**src/rtl/bnn_frame_feeder.sv**
```systemverilog
// Buffers NUM_FRAMES binarized feature rows, then streams KERNEL_W-bit sliding windows
// (row-major, STRIDE apart) to the binary conv stage over a valid/ready handshake.
module bnn_frame_feeder #(
    parameter int FEAT_W     = 20,
    parameter int NUM_FRAMES = 6,
    parameter int KERNEL_W   = 5,
    parameter int STRIDE     = 3
) (
    input  logic                clk,
    input  logic                rst,
    input  logic [FEAT_W-1:0]   in_data,
    input  logic                in_valid,
    output logic                in_ready,
    output logic [KERNEL_W-1:0] win_data,
    output logic                win_valid,
    input  logic                win_ready,
    output logic                win_last,
    output logic                dbg_state_o
);
    // Handshakes: a transfer happens on a rising edge where valid && ready are both high;
    // the producer holds data stable while valid is high and ready is low.
    localparam int NPOS = (FEAT_W - KERNEL_W) / STRIDE + 1;
    localparam int RW   = (NUM_FRAMES > 1) ? $clog2(NUM_FRAMES) : 1;
    localparam int PW   = (NPOS > 1) ? $clog2(NPOS) : 1;
    localparam bit SINGLE_WINDOW = (NUM_FRAMES == 1) && (NPOS == 1);

    typedef enum logic {
        FILL   = 1'b0,
        STREAM = 1'b1
    } state_t;

    state_t                state_q;
    logic [RW-1:0]         row_q, row_d;
    logic [PW-1:0]         pos_q, pos_d;
    logic [KERNEL_W-1:0]   win_data_q, next_win;
    logic                  win_valid_q, win_last_q, next_last;
    logic [FEAT_W-1:0]     buf_q [NUM_FRAMES];
    logic [FEAT_W-1:0]     first_src;
    logic                  fill_fire, last_row, last_pos;

    function automatic logic [KERNEL_W-1:0] win_slice(input logic [FEAT_W-1:0] row,
                                                      input logic [PW-1:0]     p);
        logic [FEAT_W-1:0] sh;
        sh = row >> (int'(p) * STRIDE);
        return sh[KERNEL_W-1:0];
    endfunction

    assign in_ready    = (state_q == FILL) && !rst;
    assign fill_fire   = in_valid && in_ready;
    assign win_data    = win_data_q;
    assign win_valid   = win_valid_q;
    assign win_last    = win_last_q;
    assign dbg_state_o = state_q;

    assign last_row = (row_q == RW'(NUM_FRAMES - 1));
    assign last_pos = (pos_q == PW'(NPOS - 1));
    // With a single-row block the first window comes straight from the row being accepted.
    assign first_src = (row_q == '0) ? in_data : buf_q[0];

    always_comb begin
        pos_d = pos_q + PW'(1);
        row_d = row_q;
        if (last_pos) begin
            pos_d = '0;
            row_d = last_row ? '0 : row_q + RW'(1);
        end
        next_win  = win_slice(buf_q[row_d], pos_d);
        next_last = (row_d == RW'(NUM_FRAMES - 1)) && (pos_d == PW'(NPOS - 1));
    end

    // Row storage carries no reset; its contents only matter once a block is complete.
    always_ff @(posedge clk) begin
        if (fill_fire) begin
            buf_q[row_q] <= in_data;
        end
    end

    always_ff @(posedge clk) begin
        if (rst) begin
            state_q     <= FILL;
            row_q       <= '0;
            pos_q       <= '0;
            win_data_q  <= '0;
            win_valid_q <= 1'b0;
            win_last_q  <= 1'b0;
        end else begin
            case (state_q)
                FILL: begin
                    if (fill_fire) begin
                        if (last_row) begin
                            state_q     <= STREAM;
                            row_q       <= '0;
                            pos_q       <= '0;
                            win_data_q  <= win_slice(first_src, '0);
                            win_valid_q <= 1'b1;
                            win_last_q  <= SINGLE_WINDOW;
                        end else begin
                            row_q <= row_q + RW'(1);
                        end
                    end
                end
                STREAM: begin
                    if (win_ready) begin
                        if (win_last_q) begin
                            state_q     <= FILL;
                            row_q       <= '0;
                            pos_q       <= '0;
                            win_valid_q <= 1'b0;
                            win_last_q  <= 1'b0;
                        end else begin
                            row_q      <= row_d;
                            pos_q      <= pos_d;
                            win_data_q <= next_win;
                            win_last_q <= next_last;
                        end
                    end
                end
                default: state_q <= FILL;
            endcase
        end
    end
endmodule

```
**config.mk**
```make
export PLATFORM = ihp-sg13g2
export DESIGN_NAME = bnn_frame_feeder
export DESIGN_NICKNAME = d
export VERILOG_FILES = /design/src/rtl/bnn_frame_feeder.sv
export SDC_FILE = /design/constraint.sdc
export NUM_CORES = 1
export LEC_CHECK = 0
export ABC_AREA = 1
export BUFFER_PORTS_ARGS = -buffer_cell sg13g2_buf_2
export CAP_MARGIN = 10
export CORE_ASPECT_RATIO = 1.5
export CORE_MARGIN = 22
export CORE_UTILIZATION = 45
export DETAILED_ROUTE_END_ITERATION = 10
export PLACE_DENSITY = 0.68
export REMOVE_ABC_BUFFERS = 1
export SKIP_LAST_GASP = 1
export SLEW_MARGIN = 20
export SYNTH_ARGS = -nofsm -noshare
export SYNTH_HDL_FRONTEND = slang
export SYNTH_SLANG_ARGS = --single-unit
```
**constraint.sdc**
```tcl
create_clock -name clk -period 4.66 [get_ports clk]
set_clock_uncertainty 0.1 [all_clocks]
set_input_delay 0.932 -clock clk [delete_from_list [all_inputs] [get_ports clk]]
set_output_delay 0.932 -clock clk [all_outputs]
set_load 0.005 [all_outputs]
```
==> Word level (Yosys, flattened, before mapping) <==
Memories as Yosys holds them, arrays and structs flattened.
Cells that the tools add are included.
W data, S select, Z words.
{ "word_totals": {"regBits": 14, "input_bits": 24, "ram_bits": 120, "word_cells": 65, "memories": 1, "out_inout_bits": 9} }
{ "mem_list": {"columns": ["name", "words", "width", "rd", "rd_ports_with_merged_regs", "write_ports", "line_no", "text"], "rows": [
  ["buf_q", 6, 20, 2, 0, 1, "37", "logic [FEAT_W-1:0] buf_q [NUM_FRAMES];"]
]} }
{ "classes": {"n_reduce_logical": 9, "addsub": 2, "eq_ne": 9, "shifts": 1, "mul": 1, "mux": 35, "bitwise_logic": 1} }
{ "op_table": {"columns": ["op", "count"], "rows": [
  ["$mux W3", 10],
  ["$mux W5", 5],
  ["$shr A20 B5 Y5", 1],
  ["$mux W1", 14],
  ["$eq A3 B3 Y1 const B", 4],
  ["$pmux W3 S2", 2],
  ["$pmux W5 S2", 1],
  ["$ne A2 B2 Y1 const B", 4],
  ["$reduce_and A4 Y1", 2],
  ["$add A3 B1 Y3 const B", 2],
  ["$pmux W1 S2", 3],
  ["$mul A3 B2 Y5 const B", 1],
  ["$logic_and A1 B1 Y1", 3],
  ["$logic_not A3 Y1", 1],
  ["$reduce_and A3 Y1", 1],
  ["$ne A2 B1 Y1 const B", 1],
  ["$reduce_and A2 Y1", 1],
  ["$logic_not A1 Y1", 1],
  ["$not A1 Y1", 1]
]} }

==> Logic depth before layout (Yosys ltp) <==
Gate-level depths: netlist (run 1).
{ "logic_depth": {"depth_word": 8, "mapped_depth": 18, "mapped_depth_nobuf": 16} }

==> Worst setup path before layout (run 1) <==
Ideal clock, no wire load.
{ "synth_timing": {"kind": "in2reg", "startpoint": "input port rst", "endpoint": "register win_data_q[0], in the netlist win_data[0]", "stages": 11, "setup_slack_ps": 2518, "setup_time_ps": 124, "n_path_buf": 1, "t_arrival_ps": 1918, "t_required_ps": 4436, "cell_sequence": "buf_2 > nor2_1 > nand2_1 > inv_2 > a21oi_1 > inv_1 > o21ai_1 > a21oi_1 > inv_2 > nor2_1 > a21oi_2"} }
{ "synth_between": {"elab_chain_cells": 5} }
{ "synth_rtl": {"columns": ["element", "line_no", "text"], "rows": [
  ["start: declaration", "10", "input logic rst,"],
  ["$logic_not A1 Y1", "48", "assign in_ready = (state_q == FILL) && !rst;"],
  ["$logic_and A1 B1 Y1", "48", null],
  ["named net in_ready", "13", "output logic in_ready,"],
  ["$logic_and A1 B1 Y1", "49", "assign fill_fire = in_valid && in_ready;"],
  ["$ne A2 B2 Y1 (no line)", null, null],
  ["$reduce_and A4 Y1 (no line)", null, null],
  ["end signal: assignment", "94", "win_data_q <= win_slice(first_src, '0);"],
  ["end signal: assignment", "113", "win_data_q <= next_win;"],
  ["end: declaration", "35", "logic [KERNEL_W-1:0] win_data_q, next_win;"]
]} }
The timed path passes the listed nets, and every way through them passes these cells.
A chain may end at the register's enable or synchronous reset.

==> Worst setup path after layout (run 1) <==
{ "layout_timing": {"startpoint": "register row_q[1]", "endpoint": "register win_data_q[0], in the netlist win_data[0]"} }
{ "layout_between": {"elab_chain_cells": 8, "word_cells_on_any_way": 15, "cone_classes": "1 x add/sub; 2 x eq/ne; 1 x shift; 8 x mux; 2 x reduce/logical; 1 x memory"} }
{ "layout_rtl": {"columns": ["element", "line_no", "text"], "rows": [
  ["start: declaration", "33", "logic [RW-1:0] row_q, row_d;"],
  ["start signal: assignment", "98", "row_q <= row_q + RW'(1);"],
  ["start signal: assignment", "111", "row_q <= row_d;"],
  ["$add A3 B1 Y3 / $eq A3 B3 Y1 (equally long branches)", "65, 55", null],
  ["$mux W3", "65", "row_d = last_row ? '0 : row_q + RW'(1);"],
  ["$mux W3", "63", "if (last_pos) begin"],
  ["$mem_v2 Z6 W20", null, null],
  ["$shr A20 B5 Y5", "44", "sh = row >> (int'(p) * STRIDE);"],
  ["$mux W5", "104", "if (win_last_q) begin"],
  ["$mux W5", "103", "if (win_ready) begin"],
  ["$pmux W5 S2", "87", "case (state_q)"]
]} }
Several ways; a longest one is shown, not always the timed one. The select of a mux whose other input is x is not followed.

==> results of run 1 <==
power breakdown:
part	total [mW]	switching, mW	internal [mW]
clock network	1.44	0.420	1.02
registers	2.00	0.0936	1.90
logic	0.401	0.232	0.168
area by class of cell:
class                   instances  share of cell area, %
repair buffers                102                  5.052
inverters                      55                  2.044
flip-flops and latches        134                  41.54
tie cells                     134                  6.155
clock inverters                 6                 0.2067
multi-input cells             662                  35.48
clock buffers                  49                  9.519
cell families after synthesis:
kind of cell,count (synthesis)
AO/OA/AOI/OAI,200
buffers and inverters,114
flip-flops,134
other,1
AND/OR/NAND/NOR,462
state kept, by name (all words and copies together), names as in the netlist:
| signal | flops |
|---|---|
| win_data | 5 |
| buf_q | 120 |
| win_valid | 1 |
| win_last | 1 |
| row_q | 3 |
| dbg_state_o | 1 |
| pos_q | 3 |
per-stage QoR:
stage,power [mW],setup WS (ps),instance area (um2)
4_1_cts,3.853,2193,15800
3_5_place_dp,2.407,1985,14260
5_1_grt,3.978,1964,15800
6_report,3.838,2121,15800
2_1_floorplan,2.274,1989,13470
3_3_place_gp,2.392,2022,14260
final timing paths:
path                           from                        to  cells after the start
min reg2reg  buf_q[2][13]$_DFFE_PP_    buf_q[2][13]$_DFFE_PP_                      2
max reg2reg   row_q[1]$_SDFFE_PP0P_  win_data[0]$_SDFFE_PP0P_                     17
max           row_q[1]$_SDFFE_PP0P_  win_data[0]$_SDFFE_PP0P_                     17
min          buf_q[2][13]$_DFFE_PP_    buf_q[2][13]$_DFFE_PP_                      2
critical path, stage by stage, from the launching register on:
cell	delay [ps]
dfrbpq_1	270
inv_4	60
nor3_1	130
a21oi_1	80
a21oi_1	340
buf_1	250
inv_2	110
buf_1	190
buf_1	190
and2_1	110
a21oi_1	110
nand2_1	90
nand2_1	60
a21oi_1	60
nand2b_1	60
nand3_1	80
nand2_2	60
a21oi_2	50
synth_stat cells, types with 7 or more instances:
library cell  number
nand3_1          123
nand2b_1          19
o21ai_1          152
buf_1             32
a21oi_1           38
buf_4              7
buf_8             14
nor2b_1           25
nor3_1             9
inv_1             48
nor2_1            28
nand2_1          238
nand2_2           10
dfrbpq_1         134
layer usage:
layer   GRT usage [%]  vias to the layer above  routed length (um)
Metal1              -                     3451                   -
Metal2          20.44                     2904               14310
Metal3          11.16                      169               10860
Metal4         0.3424                        0                1376
Metal5              0                        -                   0
==> results.yml, run 1 <==
outcome:
  outcome: "finished, violations left"
  violations: "fanout limit"
cts:
  cts_resized: 0
  cts_htree_levels: 5
  cts_made_buffers: 49
  postCtsHoldBufs: 0
  cts.sinks: 134
  clk_pin_slew_worst_paths_ps: 20
  tritoncts: "built"
  cts-root-buf: "buf_8"
  post-cts-setup-buffer-count: 0
  clk_latency_ps: 370
  ctsLongestPathBuffers: 3
cells_and_area:
  multi_input_area_um2: 5606
  final_nets: 1162
  diodes: 0
  regArea_um2: 6565
  stdcell_count: 1142
  fin_util_pct: 54.41
  drive_gt1_share_pct: 9.370
  area_delta_synth_final_pct: 19.20
  fill_cells: 1698
  layout_common_cells: "238 x nand2_1, 152 x o21ai_1, 134 x dfrbpq_1, 134 x tiehi, 123 x nand3_1"
  final_common_cell: "nand2_1"
critical_path:
  crit_fanout: 8
  critPathKind: "reg -> reg"
  cp-start-kind: "flip-flop"
  critPathCaptureType: "flip-flop"
  ff2ff_setup_slack_ps: 2120
  required_ps: 4810
  arrival_ps: 2690
sta:
  tns_ps: 0
  tightestPinTransition_ps: 447.3
  min_period_ps: 2539
  finalHoldViolCount: 0
  grt_setup_unrepaired: "false"
  fin_crit_sh_pct: 54.48
  relSlewSlack_pct: 82.16
  fmax_ghz: 0.3939
  whs_ps: 183.6
  final-max-slew-violation-count: 0
  setup_viol: 0
  drv_fanout: 1
synth:
  yosys.area_share.xor_xnor_pct: 0
  synth_comb_area_leader: "simple AND/OR/NAND/NOR gates"
  synth.top_cell.area_share_pct: 49.52
  yosys_most_used_dff: "dfrbpq_1"
  synthMuxAreaShare_pct: 0
  synth.area.top_cells: "dfrbpq_1 50%, nand2_1 13%, o21ai_1 10%"
  yosys_register_bits: 134
  synth_top_cell_by_area: "dfrbpq_1"
  yosysSeqAreaShare_pct: 49.52
  yosysWarnings: 1
  synth.distinct_cells: 27
  syn_area_um2: 13260
  yosys.area_share.simple_pct: 28.24
  avgSynthCellArea_um2: 14.55
  synth_compound_area_share_pct: 14.06
  syn_inst: 911
route:
  wl_per_cell_um: 23.24
  wl_um: 26540
  drc_errors: 0
  viasPerCell: 5.713
  first_iter_violations: 332
  drt_pass1_iterations: 4
  drtAntennaViolNets: 0
  via_count: 6524
global_routing:
  grt_pass1_vias: 6398
  grt_pass1_wl_um: 41500
  grt_max_degree: 17
  grt-ovfl-total: 0
  grt_usage_pct: 7.723
  antenna_found_initial: 0
power:
  ir_worst_vdd_uv: 6969
  leakage_nw: 902.8
  p_per_area_nw_per_um2: 242.9
worst_hold_path:
  hold_path_class: "reg -> reg"
place:
  hpwl_um: 20320
  port_buffers: 32
  place.gp.congestion: 0.4995
  placed_cells: 1087
die:
  fp.dieW_um: 184.1
  io_pins: 33
  row_count: 55
  coreArea_um2: 29040
  start_util_pct: 45.65
  tapCellCount: 0
  dieArea_um2: 46810
  fp.dieH_um: 254.2
flow_run:
  drv_cap: 0
Note: power is estimated with default switching activity, not from simulation.
==> run 2, diff against run 1 <==
==> constraint.sdc (replaced) <==
create_clock -name clk -period 2.42 [get_ports clk]
set_clock_uncertainty 0.1 [all_clocks]
set_input_delay 0.484 -clock clk [delete_from_list [all_inputs] [get_ports clk]]
set_output_delay 0.484 -clock clk [all_outputs]
set_load 0.005 [all_outputs]
==> run 2 against run 1 <==
The flow still finishes with violations (fanout limit). Utilization rose by 0.54 points. Fmax up 21%. Die area stayed put. Design area increased by 0.99%. Sequential share of layout area fell by 0.41 points. Clock-buffer cell count unchanged. Register-to-register slack got worse by 1800 ps. Combinational power up 98%. Critical path type unchanged. Power rose by 93%. Final cell count up 1.6%. Sequential power up 92%. Worst hold slack worse by 1.2 ps.
==> results.yml, run 2 (same netlist as run 1, synthesis figures left out) <==
power:
  switching_share_pct: 19.69
  p_total_mw: 7.421
  p_per_area_nw_per_um2: 465.0
  pwr-share-comb_pct: 10.7
  intPower_mw: 5.959
  power_frac_clock_pct: 37.5
  p_switching_mw: 1.461
  ir_worst_vdd_uv: 4995
  seqPwrFrac_pct: 51.8
  leakage_nw: 888.1
cts:
  clk_latency_ps: 370
  cts-root-buf: "buf_8"
  postCtsHoldBufs: 0
  cts.sinks: 134
  post-cts-setup-buffer-count: 0
  cts_made_buffers: 49
  clk_pin_slew_worst_paths_ps: 20
  ctsLongestPathBuffers: 3
  tritoncts: "built"
  cts_resized: 0
  cts_htree_levels: 5
cells_and_area:
  final_common_cell: "nand2_1"
  drive_gt1_share_pct: 9.914
  largest_reg_flops: 120
  layout_common_cells: "238 x nand2_1, 152 x o21ai_1, 134 x dfrbpq_1, 134 x tiehi, 123 x nand3_1"
  top_register: "buf_q"
  fin_util_pct: 54.95
  diodes: 0
  stdcell_count: 1160
  final_nets: 1180
  area_delta_synth_final_pct: 20.38
sta:
  drv_fanout: 1
  tightestPinTransition_ps: 309.3
  grt_setup_unrepaired: "false"
  min_period_ps: 2097
  whs_ps: 182.4
  finalHoldViolCount: 0
  setup_viol: 0
  tns_ps: 0
  final-max-slew-violation-count: 0
  fmax_ghz: 0.4769
  relSlewSlack_pct: 87.67
  fin_crit_sh_pct: 86.66
route:
  viasPerCell: 5.751
  dr_wl_metal4_um: 1445
  drc_errors: 0
  via_count: 6671
  wl_um: 27460
  route.metal3.wl_um: 11120
  drtAntennaViolNets: 0
  drt_pass1_iterations: 4
  wl_per_cell_um: 23.68
  first_iter_violations: 392
  wl_metal2_um: 14900
flow_run:
  drv_cap: 0
worst_hold_path:
  min_path_cells: 2
  min_to: "buf_q[1][15]$_DFFE_PP_"
  hold_path_class: "reg -> reg"
  worstHoldStart: "buf_q[1][15]$_DFFE_PP_"
critical_path:
  critPathCaptureType: "flip-flop"
  crit_fanout: 8
  worst_path_largest_cell_delay_ps: 240
  cp_slowest_cell: "buf_1"
  ff2ff_setup_slack_ps: 320
  r2r-start: "row_q[2]$_SDFFE_PP0P_"
  required_ps: 2560
  reg2reg_depth: 15
  arrival_ps: 2240
  critPathKind: "reg -> reg"
  path_cells: "inv_1 > nand3_1 > nand2_1 > nand2_1 > nand2_2 > buf_1 > nand2_1 > nand3_1 > nand3_1 > nand3_1 > nand3_1 > a21oi_1 > nand2b_1 > nand2_1 > a21oi_2"
  cp-start-kind: "flip-flop"
  crit_top_cell: "nand3_1"
  rr_endpoint: "win_data[3]$_SDFFE_PP0P_"
die:
  io_pins: 33
  start_util_pct: 45.65
  tapCellCount: 0
  dieArea_um2: 46810
  coreArea_um2: 29040
  fp.dieH_um: 254.2
  fp.dieW_um: 184.1
  row_count: 55
place:
  port_buffers: 32
  place.gp.congestion: 0.4945
  placed_cells: 1105
  hpwl_um: 20820
outcome:
  outcome: "finished, violations left"
  violations: "fanout limit"
global_routing:
  antenna_found_initial: 0
  grt_pass1_vias: 6638
  grt_max_degree: 17
  grt_pass1_wl_um: 43680
  grt-ovfl-total: 0
  grt_usage_pct: 8.131
[run 2: cell types whose count changed in the layout (fill, tap and decap cells not counted)]
cell / previous run / this run
buf_1: 70 / 80
buf_2: 32 / 38
buf_4: 0 / 2
[run 2: metrics by stage]
stage | setup slack [ps] | instance area [um2]
after floorplan | 38.40 | 13470
after CTS | 358.7 | 15960
after global placement | 386.2 | 14420
final | 322.9 | 15960
after global routing | 101.8 | 15960
after detailed placement | 382.7 | 14420
[run 2: final cells by class]
| cell class | instances | area (um2) |
|---|---|---|
| fill | 1715 | 13080 |
| clock buffer | 49 | 1504 |
| multi-input combinational | 662 | 5606 |
| tie | 134 | 972.5 |
| timing repair buffer | 120 | 954.4 |
| inverter | 55 | 323.0 |
| clock inverter | 6 | 32.66 |
| sequential | 134 | 6565 |
[run 2: how the worst max path moves through the flow]
| stage | from | end | slack [ps] | depth (start not counted) |
|---|---|---|---|---|
| after floorplan | pos_q[0]$_SDFFE_PP0P_ | win_data[2]$_SDFFE_PP0P_ | 40 | 11 |
| after global placement | row_q[0]$_SDFFE_PP0P_ | win_data[3]$_SDFFE_PP0P_ | 390 | 14 |
| after detailed placement | row_q[0]$_SDFFE_PP0P_ | win_data[3]$_SDFFE_PP0P_ | 380 | 14 |
| after CTS | row_q[2]$_SDFFE_PP0P_ | win_data[3]$_SDFFE_PP0P_ | 360 | 15 |
| after global routing | row_q[2]$_SDFFE_PP0P_ | win_data[3]$_SDFFE_PP0P_ | 100 | 15 |
| final | row_q[2]$_SDFFE_PP0P_ | win_data[3]$_SDFFE_PP0P_ | 320 | 15 |
[run 2: power groups by stage]
stage | clock, mW | sequential [mW] | combinational [mW]
final | 2.78 | 3.84 | 0.795
after global routing | 2.92 | 3.89 | 0.905
after CTS | 2.80 | 3.85 | 0.791
after detailed placement | 0 | 3.87 | 0.781
after global placement | 0 | 3.86 | 0.759
after floorplan | 0 | 3.80 | 0.582
[run 2: critical path: cells and delay by family (launching register included)]
family,cells,cell delay [ps]
and+or+nand+nor,11,1140
buffers and inverters,2,340
DFF,1,220
AOI/OAI and AO/OA,2,170
[run 2: metal layers]
layer   part of all wire [%]  vias to the layer above  global-route usage, %
Metal3                    40                      204                  11.83
Metal5                     0                        -                      0
Metal1                     -                     3492                      -
Metal4                   5.3                        0                0.09511
Metal2                    54                     2975                  21.69
==> run 3, diff against run 2 <==
--- a/config.mk
+++ b/config.mk
@@ -8,11 +8,13 @@
 export ABC_AREA = 1
 export BUFFER_PORTS_ARGS = -buffer_cell sg13g2_buf_2
 export CAP_MARGIN = 10
+export CELL_PAD_IN_SITES_DETAIL_PLACEMENT = 0
+export CELL_PAD_IN_SITES_GLOBAL_PLACEMENT = 1
 export CORE_ASPECT_RATIO = 1.5
 export CORE_MARGIN = 22
 export CORE_UTILIZATION = 45
 export DETAILED_ROUTE_END_ITERATION = 10
-export PLACE_DENSITY = 0.68
+export PLACE_DENSITY = 0.82
 export REMOVE_ABC_BUFFERS = 1
 export SKIP_LAST_GASP = 1
 export SLEW_MARGIN = 20
==> run 3 against run 2 <==
The run still ends with fanout limit unresolved. Global-route usage is 0.10 points higher. Worst hold slack hardly changed. Sequential power hardly changed. Critical path type unchanged.
==> results.yml, run 3 (same netlist as run 1, synthesis figures left out) <==
critical_path:
  r2r-start: "pos_q[0]$_SDFFE_PP0P_"
  arrival_ps: 2330
  critPathCaptureType: "flip-flop"
  reg2reg_depth: 14
  ff2ff_setup_slack_ps: 230
  cp-start-kind: "flip-flop"
  critPathKind: "reg -> reg"
  crit_fanout: 8
  rr_endpoint: "win_data[1]$_SDFFE_PP0P_"
  required_ps: 2560
  endpoint: "win_data[1]$_SDFFE_PP0P_"
  crit_start: "pos_q[0]$_SDFFE_PP0P_"
sta:
  whs_ps: 182.5
  fin_crit_sh_pct: 90.50
  tightestPinTransition_ps: 386.4
  setup_viol: 0
  relSlewSlack_pct: 84.59
  tns_ps: 0
  grt_setup_unrepaired: "false"
  min_period_ps: 2190
  final-max-slew-violation-count: 0
  fmax_ghz: 0.4566
  finalHoldViolCount: 0
  drv_fanout: 1
cts:
  tritoncts: "built"
  cts_made_buffers: 49
  clk_latency_ps: 370
  cts.sinks: 134
  cts_htree_levels: 5
  postCtsHoldBufs: 0
  ctsLongestPathBuffers: 3
  clk_pin_slew_worst_paths_ps: 20
  cts-root-buf: "buf_8"
power:
  p_per_area_nw_per_um2: 466.0
  p_switching_mw: 1.463
  power_frac_clock_pct: 37.6
  switching_share_pct: 19.71
  ir_worst_vdd_uv: 9378
  seqPwrFrac_pct: 51.6
  intPower_mw: 5.960
  pwr-share-comb_pct: 10.8
  leakage_nw: 897.1
global_routing:
  grt_pass1_vias: 6577
  grt-ovfl-total: 0
  grt_max_degree: 17
  grt_pass1_wl_um: 44010
  antenna_found_initial: 0
  grt_usage_pct: 8.234
die:
  row_count: 55
  coreArea_um2: 29040
  fp.dieH_um: 254.2
  fp.dieW_um: 184.1
  start_util_pct: 45.65
  tapCellCount: 0
  dieArea_um2: 46810
  io_pins: 33
cells_and_area:
  area_delta_synth_final_pct: 20.17
  final_nets: 1174
  fin_util_pct: 54.86
  largest_reg_flops: 120
  top_register: "buf_q"
  layout_common_cells: "237 x nand2_1, 152 x o21ai_1, 134 x dfrbpq_1, 134 x tiehi, 123 x nand3_1"
  drive_gt1_share_pct: 10.40
  final_common_cell: "nand2_1"
  diodes: 0
route:
  wl_metal2_um: 16030
  drt_pass1_iterations: 4
  drc_errors: 0
  drtAntennaViolNets: 0
  viasPerCell: 5.704
  wl_um: 28090
  via_count: 6582
  route.metal3.wl_um: 11360
  first_iter_violations: 374
  wl_per_cell_um: 24.34
  dr_wl_metal4_um: 700
place:
  port_buffers: 32
  place.gp.congestion: 0.4846
  hpwl_um: 21150
outcome:
  outcome: "finished, violations left"
  violations: "fanout limit"
flow_run:
  drv_cap: 0
worst_hold_path:
  hold_path_class: "reg -> reg"
-- run 3: metal layers --
metal	up-vias	global-route usage, %	part of all wire, %
Metal5	-	0	0
Metal4	0	0.03804	2.5
Metal3	115	11.75	40
Metal2	2989	22.31	57
Metal1	3478	-	-
-- run 3: power groups by stage --
| stage | Combinational, mW | Sequential (mW) | Clock (mW) |
|---|---|---|---|
| 3_3_place_gp | 0.766 | 3.85 | 0 |
| 2_1_floorplan | 0.582 | 3.80 | 0 |
| 5_1_grt | 0.905 | 3.87 | 2.93 |
| 3_5_place_dp | 0.784 | 3.86 | 0 |
| 4_1_cts | 0.792 | 3.84 | 2.81 |
| 6_report | 0.798 | 3.83 | 2.79 |
-- run 3: how the worst min path moves through the flow --
stage | slack, ps | endpoint | from | cells after the start
2_1_floorplan | 170 | buf_q[0][12]$_DFFE_PP_ | buf_q[0][12]$_DFFE_PP_ | 2
3_3_place_gp | 170 | buf_q[4][18]$_DFFE_PP_ | buf_q[4][18]$_DFFE_PP_ | 2
3_5_place_dp | 180 | buf_q[0][14]$_DFFE_PP_ | buf_q[0][14]$_DFFE_PP_ | 2
4_1_cts | 170 | dbg_state_o$_SDFF_PP0_ | rst | 2
5_1_grt | 140 | row_q[2]$_SDFFE_PP0P_ | rst | 2
6_report | 180 | buf_q[4][18]$_DFFE_PP_ | buf_q[4][18]$_DFFE_PP_ | 2
-- run 3: metrics by stage --
step                      cell area (um2)  std cells  setup WS (ps)  total power [mW]
after floorplan                     13470        985          38.40             4.378
after global placement              14390       1099          227.1             4.619
after detailed placement            14390       1099          216.3             4.641
after CTS                           15930       1154          199.7             7.441
after global routing                15930       1154          5.819             7.705
final                               15930       1154          229.9             7.424
-- run 3: area by class of cell --
class / count / area, um2
Sequential cell: 134 / 6565
Timing Repair Buffer: 114 / 923.5
Fill cell: 1693 / 13110
Clock buffer: 49 / 1504
Tie cell: 134 / 972.5
Inverter: 55 / 323.0
Multi-Input combinational cell: 662 / 5610
Clock inverter: 6 / 32.66
-- run 3: critical path: stages, from the launching register on --
cell	delay, ps
dfrbpq_1	240
nand3_1	220
nand2_2	200
nand2_2	200
buf_1	240
nand3_1	120
nand3_1	160
nand3_1	70
nand2_1	80
nor2_1	70
nand2b_1	80
nand2_1	50
a21oi_1	70
nand2_1	80
a21oi_1	80
-- run 3: timing repair --
| item | 4_1_cts | 5_1_grt |
|---|---|---|
| setup buffers | 0 | 0 |
| resized for setup | 0 | 2 |
| hold endpoints to repair | 0 | 0 |
| endpoints found under the setup margin | 0 | 1 |
